[src/rtl/phase_error_monitor.sv]
// Phase-error monitor: decimates the signed PD error into a circular capture buffer
// that freezes after an over-threshold trigger, and tracks min/max error and lock.
module phase_error_monitor #(
    parameter int ERR_W      = 8,
    parameter int DEPTH_LOG2 = 4,
    parameter int DECIM      = 1,
    parameter int LOCK_TOL   = 2,
    parameter int LOCK_COUNT = 8,
    parameter int POST_TRIG  = 8
) (
    input  logic                    fpga_clk_i,
    input  logic                    reset_n_i,
    input  logic                    enable_i,
    input  logic signed [ERR_W-1:0] error_i,
    input  logic                    error_valid_i,
    input  logic                    arm_i,
    input  logic [ERR_W-1:0]        trig_thresh_i,
    input  logic                    rd_en_i,
    input  logic [DEPTH_LOG2-1:0]   rd_addr_i,
    output logic [ERR_W-1:0]        rd_data_o,
    output logic                    rd_valid_o,
    output logic [1:0]              state_o,
    output logic [DEPTH_LOG2-1:0]   wr_ptr_o,
    output logic                    locked_o,
    output logic signed [ERR_W-1:0] err_min_o,
    output logic signed [ERR_W-1:0] err_max_o
);

    localparam int DEPTH  = 1 << DEPTH_LOG2;
    localparam int DCNT_W = (DECIM > 1) ? $clog2(DECIM) : 1;
    localparam int PCNT_W = (POST_TRIG > 1) ? $clog2(POST_TRIG) : 1;
    localparam int LCNT_W = $clog2(LOCK_COUNT + 1);

    localparam logic [DCNT_W-1:0]       DCNT_LAST = DCNT_W'(DECIM - 1);
    localparam logic [PCNT_W-1:0]       PCNT_LAST = PCNT_W'(POST_TRIG - 1);
    localparam logic [LCNT_W-1:0]       LCNT_FULL = LCNT_W'(LOCK_COUNT);
    localparam logic [ERR_W:0]          TOL_V     = (ERR_W + 1)'(LOCK_TOL);
    localparam logic signed [ERR_W-1:0] ERR_POS   = {1'b0, {(ERR_W-1){1'b1}}};
    localparam logic signed [ERR_W-1:0] ERR_NEG   = {1'b1, {(ERR_W-1){1'b0}}};

    typedef enum logic [1:0] {
        IDLE   = 2'd0,
        ARMED  = 2'd1,
        POST   = 2'd2,
        FROZEN = 2'd3
    } state_t;

    // One extra bit so the most negative sample has a representable magnitude.
    function automatic logic [ERR_W:0] abs_err(input logic signed [ERR_W-1:0] v);
        logic signed [ERR_W:0] w;
        w = {v[ERR_W-1], v};
        return w[ERR_W] ? $unsigned(-w) : $unsigned(w);
    endfunction

    function automatic logic [LCNT_W-1:0] lock_sat(input logic [LCNT_W-1:0] cnt,
                                                   input logic in_tol);
        if (!in_tol)
            return '0;
        else if (cnt == LCNT_FULL)
            return cnt;
        else
            return cnt + LCNT_W'(1);
    endfunction

    state_t                  state;
    logic [DCNT_W-1:0]       dcnt;
    logic [PCNT_W-1:0]       post_cnt;
    logic [LCNT_W-1:0]       lock_cnt;
    logic [LCNT_W-1:0]       lock_nxt;
    logic [DEPTH_LOG2-1:0]   wr_ptr;
    logic signed [ERR_W-1:0] err_min;
    logic signed [ERR_W-1:0] err_max;
    logic signed [ERR_W-1:0] min_base;
    logic signed [ERR_W-1:0] max_base;
    logic signed [ERR_W-1:0] min_nxt;
    logic signed [ERR_W-1:0] max_nxt;
    logic [ERR_W:0]          mag;
    logic                    accept;
    logic                    arm_take;
    logic                    wr;
    logic                    over;
    logic                    in_tol;
    logic [ERR_W-1:0]        mem [DEPTH];

    always_comb begin
        accept   = enable_i && error_valid_i && (dcnt == DCNT_LAST);
        arm_take = enable_i && arm_i && ((state == IDLE) || (state == FROZEN));
        wr       = accept && (state != FROZEN);
        mag      = abs_err(error_i);
        over     = mag > {1'b0, trig_thresh_i};
        in_tol   = mag <= TOL_V;
        lock_nxt = lock_sat(lock_cnt, in_tol);
        // Arming clears min/max first; a coincident sample then folds in.
        min_base = arm_take ? ERR_POS : err_min;
        max_base = arm_take ? ERR_NEG : err_max;
        min_nxt  = (accept && (error_i < min_base)) ? error_i : min_base;
        max_nxt  = (accept && (error_i > max_base)) ? error_i : max_base;
    end

    always_ff @(posedge fpga_clk_i) begin
        if (wr)
            mem[wr_ptr] <= error_i;
    end

    always_ff @(posedge fpga_clk_i or negedge reset_n_i) begin
        if (!reset_n_i) begin
            rd_data_o  <= '0;
            rd_valid_o <= 1'b0;
        end else begin
            rd_valid_o <= rd_en_i;
            if (rd_en_i)
                rd_data_o <= mem[rd_addr_i];
        end
    end

    always_ff @(posedge fpga_clk_i or negedge reset_n_i) begin
        if (!reset_n_i) begin
            state    <= IDLE;
            dcnt     <= '0;
            post_cnt <= '0;
            lock_cnt <= '0;
            locked_o <= 1'b0;
            wr_ptr   <= '0;
            err_min  <= ERR_POS;
            err_max  <= ERR_NEG;
        end else if (enable_i) begin
            if (error_valid_i)
                dcnt <= accept ? '0 : dcnt + DCNT_W'(1);
            if (wr)
                wr_ptr <= wr_ptr + DEPTH_LOG2'(1);
            err_min <= min_nxt;
            err_max <= max_nxt;
            if (accept) begin
                lock_cnt <= lock_nxt;
                locked_o <= (lock_nxt == LCNT_FULL);
            end
            case (state)
                IDLE: begin
                    if (arm_take)
                        state <= ARMED;
                end
                ARMED: begin
                    if (accept && over) begin
                        post_cnt <= '0;
                        state    <= (POST_TRIG == 0) ? FROZEN : POST;
                    end
                end
                POST: begin
                    if (accept) begin
                        if (post_cnt == PCNT_LAST)
                            state <= FROZEN;
                        else
                            post_cnt <= post_cnt + PCNT_W'(1);
                    end
                end
                FROZEN: begin
                    if (arm_take)
                        state <= ARMED;
                end
                default: state <= IDLE;
            endcase
        end
    end

    assign state_o   = state;
    assign wr_ptr_o  = wr_ptr;
    assign err_min_o = err_min;
    assign err_max_o = err_max;

endmodule

[config.mk]
export PLATFORM = ihp-sg13g2
export DESIGN_NAME = phase_error_monitor
export DESIGN_NICKNAME = d
export VERILOG_FILES = /design/src/rtl/phase_error_monitor.sv
export SDC_FILE = /design/constraint.sdc
export NUM_CORES = 1
export LEC_CHECK = 0
export BUFFER_PORTS_ARGS = -buffer_cell sg13g2_buf_2
export CAP_MARGIN = 20
export CORE_ASPECT_RATIO = 1.4
export CORE_MARGIN = 25
export CORE_UTILIZATION = 32
export CTS_CLUSTER_DIAMETER = 40
export CTS_CLUSTER_SIZE = 5
export DETAILED_ROUTE_END_ITERATION = 6
export PLACE_DENSITY = 0.49
export SLEW_MARGIN = 25
export SYNTH_ARGS = -nofsm -noshare
export SYNTH_HDL_FRONTEND = slang
export SYNTH_SLANG_ARGS = --single-unit
[constraint.sdc]
create_clock -name fpga_clk_i -period 1.8 [get_ports fpga_clk_i]
set_input_delay 0 -clock fpga_clk_i [delete_from_list [all_inputs] [get_ports fpga_clk_i]]
set_output_delay 0 -clock fpga_clk_i [all_outputs]
set_load 0.01 [all_outputs]
==> metrics.md, run 1 <==
| Metric | Value |
|---|---|
| Status | complete, but fails checks |
| Failing checks | fanout limit |
| Synth Instances | 683 |
| RSZ-0062 raised after global routing | no |
| Vias in the first global route | 6369 |
| Wire per inst | 33.8 um |
| Dpl hpwl | 24300 um |
| Starting density of the core | 32.6% |
| Slew Limit Fails | 0 |
| Crit-path max FO | 8 |
| Crit start category | input port |
| Diodes inserted | 0 |
| Critical path endpoint category | register |
| Post-route minimum period | 1.69 ns |
| Die H | 311 um |
| Worst min-delay path category | input port to register |
| GRT Residual Overflow | 0 |
| FMAX | 0.593 GHz |
| Critical Path Max Stage Delay | 0.40 ns |
| Worst Clk Skew | 0.0114 ns |
| First-pass GRT wire length | 48000 um |
| Required @ worst endpoint | 2.05 ns |
| Utilization after layout | 39.4% |
| Sequential power share | 53.9% |
| Routed Antenna Nets | 0 |
| Relative slew slack | 80.8% |
| CTS clk-pin slew, worst paths | 0.03 ns |
| Vias after detailed routing | 5886 |
| Clk root buf | buf_8 |
| Final WL | 32200 um |
| Slew @ Worst Pin | 0.481 ns |
| Combinational power share | 18.5% |
| Reg2Reg Setup Slack | 0.20 ns |
| Gp weighted congestion | 0.499 |
| # Max-Cap Violations | 0 |
| Tapcells | 0 |
| Period utilisation layout | 93.7% |
| Initial antenna violation count | 0 |
| TritonCTS clock tree | done |
| Clock Latency Late Sink | 0.38 ns |
| Clock Tree Buf Depth | 3 |
| Net Sw Frac | 20.4% |
| Residual DRC | 0 |
| I/O pins | 58 |
| P_sw | 2.90 mW |
| Htree depth | 5 |
| Largest net degree at the start of global routing | 17 |
| Tot GR Track Use | 5.95% |
| Pwr per Cell Area | 756 nW/um2 |
| Syn-to-layout area delta | 20.8% |
| Critical Path, Cell by Cell | dlygate4sd3_1, buf_2, nor4_2, a21oi_1, xnor2_1, nand2b_1, or3_1, and4_1, nor4_1, dlygate4sd3_1 |
| Core area | 47600 um2 |
| Fraction of layout cells with a size suffix above 1 | 13.1% |
| Worst slack at placement | -0.0142 ns |
| Crit path max-delay family | buffers and inverters |
| Buffers added on ports | 57 |
| Final setup viols | 0 |
| Drt first pass iters | 4 |
| Fill cells | 2901 |
| DR iter-0 viols | 249 |
| Post-synthesis cell type count | 36 |
| Max-fanout violation count | 1 |
| Buf/Inv on CP | 3 |
| Total Power | 14.2 mW |
| Internal power | 11.3 mW |
| Part of the power in the clock network | 27.6% |
| # clock sinks | 168 |
| WHS | 0.0310 ns |
| WS Path Type | input port to register |
| Number of synthesis warnings | 1 |
| Worst EP arrival | 1.94 ns |
| Leak | 1920 nW |
| Cell Area, Synth | 15500 um2 |
| Finished Layout Cells | 954 |
| FF+latch count, synth | 168 |
| Post-layout net count | 974 |
| Die Wd | 236 um |
| Row count | 68 |
| Setup ws final | 0.114 ns |
| Total CTS buffers | 49 |
| Final Hold Viols | 0 |
| Worst vdd ir | 9140 uV |
| DIE AREA | 73300 um2 |
| Mapped Avg Cell Area | 22.7 um2 |
| Placed Cells | 883 |
| Worst path most repeated cell | dlygate4sd3_1 |
| Slowest CP cell | dlygate4sd3_1 |
| Vias/cell | 6.17 |
| Sequential fraction of the synthesis area | 53.1% |
path summary, 6_finish.rpt:
check	cells past startpoint	end	startpoint
worst max-delay path	10	post_cnt[2]	error_i[3]
worst min-delay path	5	wr_ptr_o[0]	enable_i
worst max register to register	6	mem[11][4]	dcnt
worst min register to register	1	dcnt	dcnt
max in group asynchronous	4	wr_ptr_o[3]	reset_n_i
min in group asynchronous	2	rd_data_o[5]	reset_n_i
tightest hold or removal path, stage by stage:
cell and delay (ns):
buf_2 0.06, nand2_1 0.05, or2_1 0.12, a21oi_2 0.07, xor2_1 0.06
routing by layer:
layer	up-vias	global-route usage, %	wire [um]
Metal1	3050	-	-
Metal4	0	0.0878	786
Metal3	96	9.18	13600
Metal5	-	0	0
Metal2	2740	15.1	17800
synth_stat cells:
cell type	n	area [um2]
dfrbpq_1	168	8230
mux2_1	151	2740
mux4_1	40	1520
buf_1	36	261
o21ai_1	33	299
nand2_1	30	218
inv_1	26	142
nor2_1	22	160
buf_2	21	191
a21oi_1	17	154
nor2b_1	17	154
and2_1	12	109
nand3_1	12	109
nor3_1	11	99.8
a22oi_1	10	108
a21o_1	9	114
a221oi_1	9	131
buf_4	9	131
nand2b_1	8	72.6
nand4_1	6	65.3
or2_1	5	45.4
xnor2_1	5	72.6
xor2_1	5	72.6
nor4_1	4	43.5
and4_1	3	43.5
and3_1	2	25.4
or3_1	2	25.4
or4_1	2	29.0
a21oi_2	1	14.5
buf_16	1	45.4
buf_8	1	23.6
inv_2	1	7.26
nand3b_1	1	12.7
nor2_2	1	10.9
nor4_2	1	21.8
tiehi	1	7.26
metrics by stage:
| step | setup TNS (ns) | cell area [um2] |
|---|---|---|
| floorplan | 0 | 16400 |
| global placement | 0 | 17000 |
| detailed placement | -0.0898 | 17000 |
| CTS | 0 | 18700 |
| global route | 0 | 18700 |
| finish | 0 | 18700 |
power by group through the flow:
stage	Combinational [mW]	Sequential, mW	Clock (mW)
detailed placement	2.62	7.70	0
global placement	2.62	7.71	0
CTS	2.66	7.66	3.97
global route	2.89	7.77	4.15
floorplan	1.89	7.53	0
finish	2.62	7.65	3.91
kinds of logic (layout without fill, tap and decap cells):
family | Yosys count | count (layout) | synth area share [%]
DFF | 168 | 168 | 53.1
AOI/OAI and AO/OA | 79 | 79 | 5.30
other | 1 | 128 | 0.0468
and+or+nand+nor | 139 | 139 | 8.02
buffers and inverters | 95 | 239 | 5.16
muxes | 191 | 191 | 27.5
xor gates and xnor gates | 10 | 10 | 0.936
final cells by class:
cell class	instances	area, um2	share of cell area [%]
Multi-Input combinational cell	419	6480	34.6
Clock buffer	49	1500	8.02
Inverter	27	149	0.794
Clock inverter	8	43.5	0.232
Sequential cell	168	8230	43.9
Timing Repair Buffer	155	1410	7.51
Tie cell	128	929	4.96
sequential cells by signal (all words and copies together) (netlist names):
register,count
err_max_o,8
post_cnt,3
rd_data_o,8
state_o,2
locked_o,1
err_min_o,8
dcnt,1
mem,128
rd_valid_o,1
wr_ptr_o,4
lock_cnt,4
what timing repair did:
item | in CTS | in global routing
gates cloned | 0 | 0
resized for setup | 1 | 1
setup endpoints to repair | 8 | 6
hold buffers | 13 | 0
setup buffers | 0 | 1
hold endpoints to repair | 22 | 0
pin swaps | 0 | 1
cell usage in the layout, fill, tap and decap left out, types with 16 or more instances in the layout:
cell      instances
buf_1            71
mux2_1          151
inv_1            34
buf_8            34
buf_16           16
nor2_1           22
dfrbpq_1        168
nor2b_1          17
buf_2            66
mux4_1           40
o21ai_1          33
tiehi           128
nand2_1          30
a21oi_1          17
Power figures use the tool's default switching activity.
==> run 2, diff against run 1 <==
- ABC_AREA: unset -> 1
==> run 2 against run 1 <==
Register-to-register slack lost 0.09 ns. Critical path depth grew 2. Non-clock buffer count grew 35. Synthesized cell count grew 54%. Worst setup slack lost 0.0011 ns. The flow still finishes with violations (fanout limit).
==> metrics.md, run 2 <==
| Metric | Value |
|---|---|
| Gp weighted congestion | 0.495 (-0.72%) |
| Htree depth | 5 (unchanged) |
| Commonest non-fill, non-tap cell in the layout | nand2_1 |
| Buf/Inv on CP | 3 (unchanged) |
| Sequential power share | 54.2% (+0.3 points) |
| Worst Clk Skew | 0.00879 ns (-0.00265 ns) |
| Net Sw Frac | 23.4% (+3.0 points) |
| RSZ-0062 raised after global routing | no |
| Simple-Gate Fraction of Synth Area | 19.7% (+12 points) |
| Die H | 312 um (+0.52%) |
| Status | complete, but fails checks |
| Vias/cell | 5.73 (-7.2%) |
| Fill cells | 3089 (+6.5%) |
| Hold EP | post_cnt[1] |
| Tot GR Track Use | 6.39% (+0.44 points) |
| Synth area leaders | dfrbpq_1, o21ai_1, nand2_1 |
| FMAX | 0.593 GHz (about the same) |
| Max reg flops | 128 (unchanged) |
| Clock Tree Buf Depth | 3 (unchanged) |
| Register area | 8230 um2 (unchanged) |
| Crit-path max FO | 7 (-1) |
| FF+latch count, synth | 168 (unchanged) |
| Crit start category | register |
| Cell Area, Synth | 15700 um2 (+1.3%) |
| Core area | 48000 um2 (+0.78%) |
| Fin Setup TNS | 0 ns (unchanged) |
| DIE AREA | 74100 um2 (+1.0%) |
| Routed Antenna Nets | 0 (unchanged) |
| Crit path max-delay family | simple AND/OR/NAND/NOR gates |
| Die Wd | 237 um (+0.49%) |
| CTS clk-pin slew, worst paths | 0.03 ns (about the same) |
| Dpl hpwl | 26800 um (+10%) |
| Clk root buf | buf_8 |
| DR iter-0 viols | 376 (+51%) |
| Synth top area share | 52.4% (-0.66 points) |
| Diodes inserted | 0 (unchanged) |
| Most common flop cell mapped by yosys | dfrbpq_1 |
| Placed Cells | 1273 (+44%) |
| Final setup viols | 0 (unchanged) |
| Row count | 68 (unchanged) |
| Largest register by flop count | mem |
| Leak | 1890 nW (-1.6%) |
| Most common cell in the netlist | nand2_1 |
| Period utilisation layout | 93.7% (about the same) |
| # clock sinks | 168 (unchanged) |
| R2r startpoint | state_o[1] |
| Clock Latency Late Sink | 0.38 ns (about the same) |
| Vias after detailed routing | 7701 (+31%) |
| Required @ worst endpoint | 2.06 ns (about the same) |
| Failing checks | fanout limit |
| Syn-to-layout area delta | 21.7% |
| Final WL | 35200 um (+9.1%) |
| Xor/xnor share of the synthesized area | 0.832% (-0.10 points) |
| Worst Setup SP | state_o[1] |
| Area of the multi-input gates | 6200 um2 (-4.3%) |
| WHS | 0.0367 ns (+0.00564 ns) |
| Sequential fraction of the synthesis area | 52.4% (-0.66 points) |
| Largest net degree at the start of global routing | 17 (unchanged) |
| Fraction of layout cells with a size suffix above 1 | 11.7% (-1.4 points) |
| Slowest CP cell | nand2_2 |
| Residual DRC | 0 (unchanged) |
| Starting density of the core | 32.7% (+0.15 points) |
| Main combinational cell family by area after synthesis | simple AND/OR/NAND/NOR gates |
| Most frequent cells in the layout | nand2_1, o21ai_1, dfrbpq_1 |
| Buffers added on ports | 57 (unchanged) |
| Post-synthesis cell type count | 30 (-17%) |
| Part of the power in the clock network | 27.7% (about the same) |
| Critical path endpoint category | register |
| Worst slack at placement | 0.113 ns (+0.127 ns) |
| I/O pins | 58 (unchanged) |
| Mapped Avg Cell Area | 15.0 um2 (-34%) |
| Setup ws final | 0.113 ns (-0.00113 ns) |
| Combinational power share | 18.1% (-0.4 points) |
| Reg2reg path depth | 12 (+6) |
| Wire per inst | 26.1 um (-23%) |
| Synth Instances | 1050 (+54%) |
| Worst min-delay path category | input port to register |
| Slew @ Worst Pin | 0.358 ns (-0.123 ns) |
| Utilization after layout | 39.8% (+0.47 points) |
| TritonCTS clock tree | done |
| Hold path start | trig_thresh_i[7] |
| Finished Layout Cells | 1345 (+41%) |
| Initial antenna violation count | 0 (unchanged) |
| Max-fanout violation count | 1 (unchanged) |
| Yosys top cell by area | dfrbpq_1 |
| Critical Path, Cell by Cell | xnor2_1, nand2_2, inv_4, buf_1, nor2_1, a22oi_1, nand4_1, nor3_1, nor2_1, buf_1, nand3_1, nand2_1 |
| First-pass GRT wire length | 53600 um (+12%) |
| WS Path Type | register to register |
| Number of synthesis warnings | 1 (unchanged) |
| Hold path cells | 6 (+1) |
| P_sw | 3.30 mW (+14%) |
| Post-synth top cells | nand2_1, o21ai_1, dfrbpq_1 |
| Post-CTS Setup Bufs | 0 (unchanged) |
| Critical Path Max Stage Delay | 0.22 ns (-0.18 ns) |
| Reg2Reg Setup Slack | 0.11 ns (-0.09 ns) |
| Mux contribution to synthesized area | 0.116% (-27 points) |
| Total CTS buffers | 49 (unchanged) |
| Reg-to-reg endpoint | err_max_o[6] |
| Slew Limit Fails | 0 (unchanged) |
| # Max-Cap Violations | 0 (unchanged) |
| Drt first pass iters | 4 (unchanged) |
| GRT Residual Overflow | 0 (unchanged) |
| Worst EP arrival | 1.95 ns (about the same) |
| Post-layout net count | 1365 (+40%) |
| Relative slew slack | 85.7% (+4.9 points) |
| Internal power | 10.8 mW (-4.3%) |
| Pwr per Cell Area | 737 nW/um2 (-2.5%) |
| Vias in the first global route | 7927 (+24%) |
| Tapcells | 0 (unchanged) |
| Post-route minimum period | 1.69 ns (+0.00113 ns) |
| Compound-gate portion of the synthesized area | 18.8% (+14 points) |
| Worst vdd ir | 7130 uV (-22%) |
| Final Hold Viols | 0 (unchanged) |
==> run 2: cell type report <==
cell class,count,share of cell area [%]
sequential,168,43.0
inverter,91,2.69
tie,128,4.86
multi-input combinational,711,32.4
clock buffer,49,7.87
clock inverter,8,0.228
timing repair buffer,190,8.86
==> run 2: worst max path at each step <==
stage                    to  slack (ns)  cells after the start
3_3_place_gp   err_max_o[6]        0.17                     12
6_report       err_max_o[6]        0.11                     12
5_1_grt        err_max_o[7]       0.005                     17
2_1_floorplan  err_max_o[7]        0.34                     16
3_5_place_dp   err_max_o[6]        0.11                     12
4_1_cts        err_max_o[6]        0.13                     12
==> run 2: through the flow <==
step                      instance area (um2)  power [mW]
after global routing                    19100        14.8
final                                   19100        14.1
after CTS                               19100        14.2
after detailed placement                17300        10.2
after global placement                  17300        10.2
after floorplan                         16600        9.34
==> run 2: kinds of logic after synthesis <==
group,after synthesis
other,1
muxes,1
buffers and inverters,170
xor gates and xnor gates,9
AOI/OAI and AO/OA,319
DFF,168
and+or+nand+nor,382
==> run 2: layer usage <==
metal   vias to the layer above  GRT usage [%]  routed length (um)
Metal1                     4053              -                   -
Metal5                        -              0                   0
Metal4                        0         0.0810                 800
Metal2                     3541           15.7               19100
Metal3                      107           10.2               15300
==> run 2: timing repair <==
item / 4_1_cts / 5_1_grt
resized for setup: 0 / 1
setup endpoints to repair: 0 / 1
hold buffers: 15 / 0
hold endpoints to repair: 25 / 0
==> run 2: power groups by stage <==
stage | Combinational (mW) | Clock, mW | Sequential, mW
6_report | 2.55 | 3.91 | 7.64
5_1_grt | 2.93 | 4.13 | 7.76
4_1_cts | 2.57 | 3.97 | 7.65
3_5_place_dp | 2.54 | 0 | 7.69
3_3_place_gp | 2.50 | 0 | 7.69
2_1_floorplan | 1.78 | 0 | 7.56
==> run 2: tightest hold or removal path, delay by kind of cell <==
kind	cells	cell delay, ns
simple gates	4	0.26
buf+inv	1	0.06
compound gates	1	0.06
==> run 3, diff against run 2 <==
- CTS_BUF_LIST: unset -> sg13g2_buf_8
==> run 3 against run 2 <==
The flow still finishes with violations (fanout limit). Worst setup slack got worse by 0.0013 ns. Die area stayed put. Cell count fell by 0.30%. Combinational power about the same. Utilization down 0.86 points. Sequential share of layout area grew 0.95 points. Worst hold slack lost 0.0034 ns. Global-route usage about the same. Maximum frequency about the same.
==> metrics.md, run 3 (synthesis results as in run 2) <==
| Metric | Value |
|---|---|
| GRT Residual Overflow | 0 (unchanged) |
| Reg2reg path depth | 12 (unchanged) |
| Fin Setup TNS | 0 ns (unchanged) |
| DR iter-0 viols | 335 (-11%) |
| Crit path capture | err_max_o[6] |
| WHS | 0.0332 ns (-0.00344 ns) |
| Commonest non-fill, non-tap cell in the layout | nand2_1 |
| Wire per inst | 26.1 um (about the same) |
| P_sw | 3.18 mW (-3.6%) |
| TritonCTS clock tree | done |
| Period utilisation layout | 93.8% (about the same) |
| Critical Path, Cell by Cell | xnor2_1, nand2_2, inv_4, buf_1, nor2_1, a22oi_1, nand4_1, nor3_1, nor2_1, buf_1, nand3_1, nand2_1 |
| I/O pins | 58 (unchanged) |
| WL Metal3 | 15200 um (-0.34%) |
| Worst Clk Skew | 0.0104 ns (+0.00162 ns) |
| Pwr per Cell Area | 713 nW/um2 (-3.4%) |
| Die H | 312 um (unchanged) |
| Initial antenna violation count | 0 (unchanged) |
| Dpl hpwl | 26800 um (unchanged) |
| Fin area | 18700 um2 (-2.2%) |
| Drt first pass iters | 4 (unchanged) |
| Diodes inserted | 0 (unchanged) |
| Row count | 68 (unchanged) |
| R2r startpoint | state_o[1] |
| Worst EP arrival | 1.88 ns (-0.07 ns) |
| Register area | 8230 um2 (unchanged) |
| Slowest CP cell | nand2_2 |
| Buffers added on ports | 57 (unchanged) |
| # Max-Cap Violations | 0 (unchanged) |
| Internal power | 10.1 mW (-6.0%) |
| Critical path endpoint category | register |
| Critical Path Max Stage Delay | 0.22 ns (about the same) |
| RSZ-0062 raised after global routing | no |
| Slew Limit Fails | 0 (unchanged) |
| Reg-to-reg endpoint | err_max_o[6] |
| Fill cells | 3118 (+0.94%) |
| Routed Antenna Nets | 0 (unchanged) |
| Worst min-delay path category | input port to register |
| Routed Metal2 length | 19000 um (-0.54%) |
| Combinational power share | 19.1% (+1.0 points) |
| Worst vdd ir | 22800 uV (+220%) |
| Htree depth | 5 (unchanged) |
| Required @ worst endpoint | 1.99 ns (-0.07 ns) |
| Area of the multi-input gates | 6200 um2 (unchanged) |
| CTS clk-pin slew, worst paths | 0.03 ns (about the same) |
| Largest register by flop count | mem |
| First-pass GRT wire length | 53500 um (-0.18%) |
| Worst Setup SP | state_o[1] |
| Clock Latency Late Sink | 0.31 ns (-0.07 ns) |
| Total CTS buffers | 49 (unchanged) |
| Post-route minimum period | 1.69 ns (+0.00134 ns) |
| Reg2Reg Setup Slack | 0.11 ns (about the same) |
| Gp weighted congestion | 0.495 (unchanged) |
| WS Path Type | register to register |
| Die Wd | 237 um (unchanged) |
| Final setup viols | 0 (unchanged) |
| Clk root buf | buf_8 |
| # clock sinks | 168 (unchanged) |
| Most frequent cells in the layout | nand2_1, o21ai_1, dfrbpq_1 |
| Placed Cells | 1273 (unchanged) |
| Part of the power in the clock network | 23.6% (-4.1 points) |
| Failing checks | fanout limit |
| Leak | 1900 nW (+0.73%) |
| Starting density of the core | 32.7% (unchanged) |
| Post-layout net count | 1361 (-0.29%) |
| Max-fanout violation count | 1 (unchanged) |
| DIE AREA | 74100 um2 (unchanged) |
| Net Sw Frac | 23.9% (+0.46 points) |
| Fraction of layout cells with a size suffix above 1 | 11.8% (+0.035 points) |
| Residual DRC | 0 (unchanged) |
| Tapcells | 0 (unchanged) |
| Core area | 48000 um2 (unchanged) |
| Final Hold Viols | 0 (unchanged) |
| Clock Tree Buf Depth | 3 (unchanged) |
| Status | complete, but fails checks |
| Top layer in use | Metal4 |
| FMAX | 0.592 GHz (about the same) |
| Vias/cell | 5.69 (-0.64%) |
| Utilization after layout | 39.0% (-0.86 points) |
| Sequential power share | 57.3% (+3.1 points) |
| Post-CTS Setup Bufs | 0 (unchanged) |
| Syn-to-layout area delta | 19.1% |
| Placed Area | 17300 um2 (unchanged) |
| Metal4 Wirelength | 818 um (+2.3%) |
| Final WL | 35000 um (-0.39%) |
| Largest net degree at the start of global routing | 17 (unchanged) |
| Tot GR Track Use | 6.36% (-0.022 points) |
| Vias in the first global route | 7911 (-0.20%) |
| Slew @ Worst Pin | 0.370 ns (+0.0121 ns) |
| Finished Layout Cells | 1341 (-0.30%) |
| Max reg flops | 128 (unchanged) |
| Vias after detailed routing | 7629 (-0.93%) |
| Crit start category | register |
| Crit-path max FO | 7 (unchanged) |
| Relative slew slack | 85.2% (-0.48 points) |
==> run 3: metal layers <==
metal,track usage [%],vias to the layer above
Metal5,0,-
Metal4,0.0347,0
Metal3,10.3,107
Metal2,15.6,3480
Metal1,-,4042
==> run 3: layout make-up <==
class	instances	share of cell area, %
Clock buffer	49	6.18
Clock inverter	8	0.233
Inverter	91	2.75
Multi-Input combinational cell	711	33.2
Sequential cell	168	44.0
Tie cell	128	4.97
Timing Repair Buffer	186	8.71
==> run 3: worst min-delay path by stage <==
| stage | startpoint | end | cells past startpoint |
|---|---|---|---|
| finish | rd_addr_i[3] | rd_data_o[6] | 4 |
| CTS | rd_addr_i[3] | rd_data_o[6] | 4 |
| global route | rd_addr_i[3] | rd_data_o[6] | 4 |
| floorplan | rd_en_i | rd_valid_o | 0 |
| global placement | rd_en_i | rd_valid_o | 1 |
| detailed placement | rd_en_i | rd_valid_o | 1 |
==> run 3: timing repair <==
action / 4_1_cts / 5_1_grt
resized for setup: 0 / 1
hold buffers: 11 / 0
hold endpoints to repair: 15 / 0
setup endpoints to repair: 0 / 1
==> run 3: stage by stage <==
stage          power (mW)  worst slack [ns]
2_1_floorplan        9.34             0.336
3_3_place_gp         10.2             0.169
3_5_place_dp         10.2             0.113
4_1_cts              13.4             0.124
5_1_grt              14.1           0.00115
6_report             13.3             0.111
==> run 3: critical path, delay by kind of cell (launching register included) <==
| family | cells | cell delay (ns) |
|---|---|---|
| and+or+nand+nor | 7 | 0.72 |
| AOI/OAI and AO/OA | 1 | 0.13 |
| xor gates and xnor gates | 1 | 0.16 |
| buffers and inverters | 3 | 0.36 |
| DFF | 1 | 0.19 |
==> run 3: power groups by stage <==
stage	registers (mW)	logic (mW)	clock network (mW)
floorplan	7.56	1.78	0
global placement	7.69	2.50	0
detailed placement	7.69	2.54	0
CTS	7.65	2.56	3.21
global route	7.76	2.93	3.37
finish	7.64	2.54	3.15
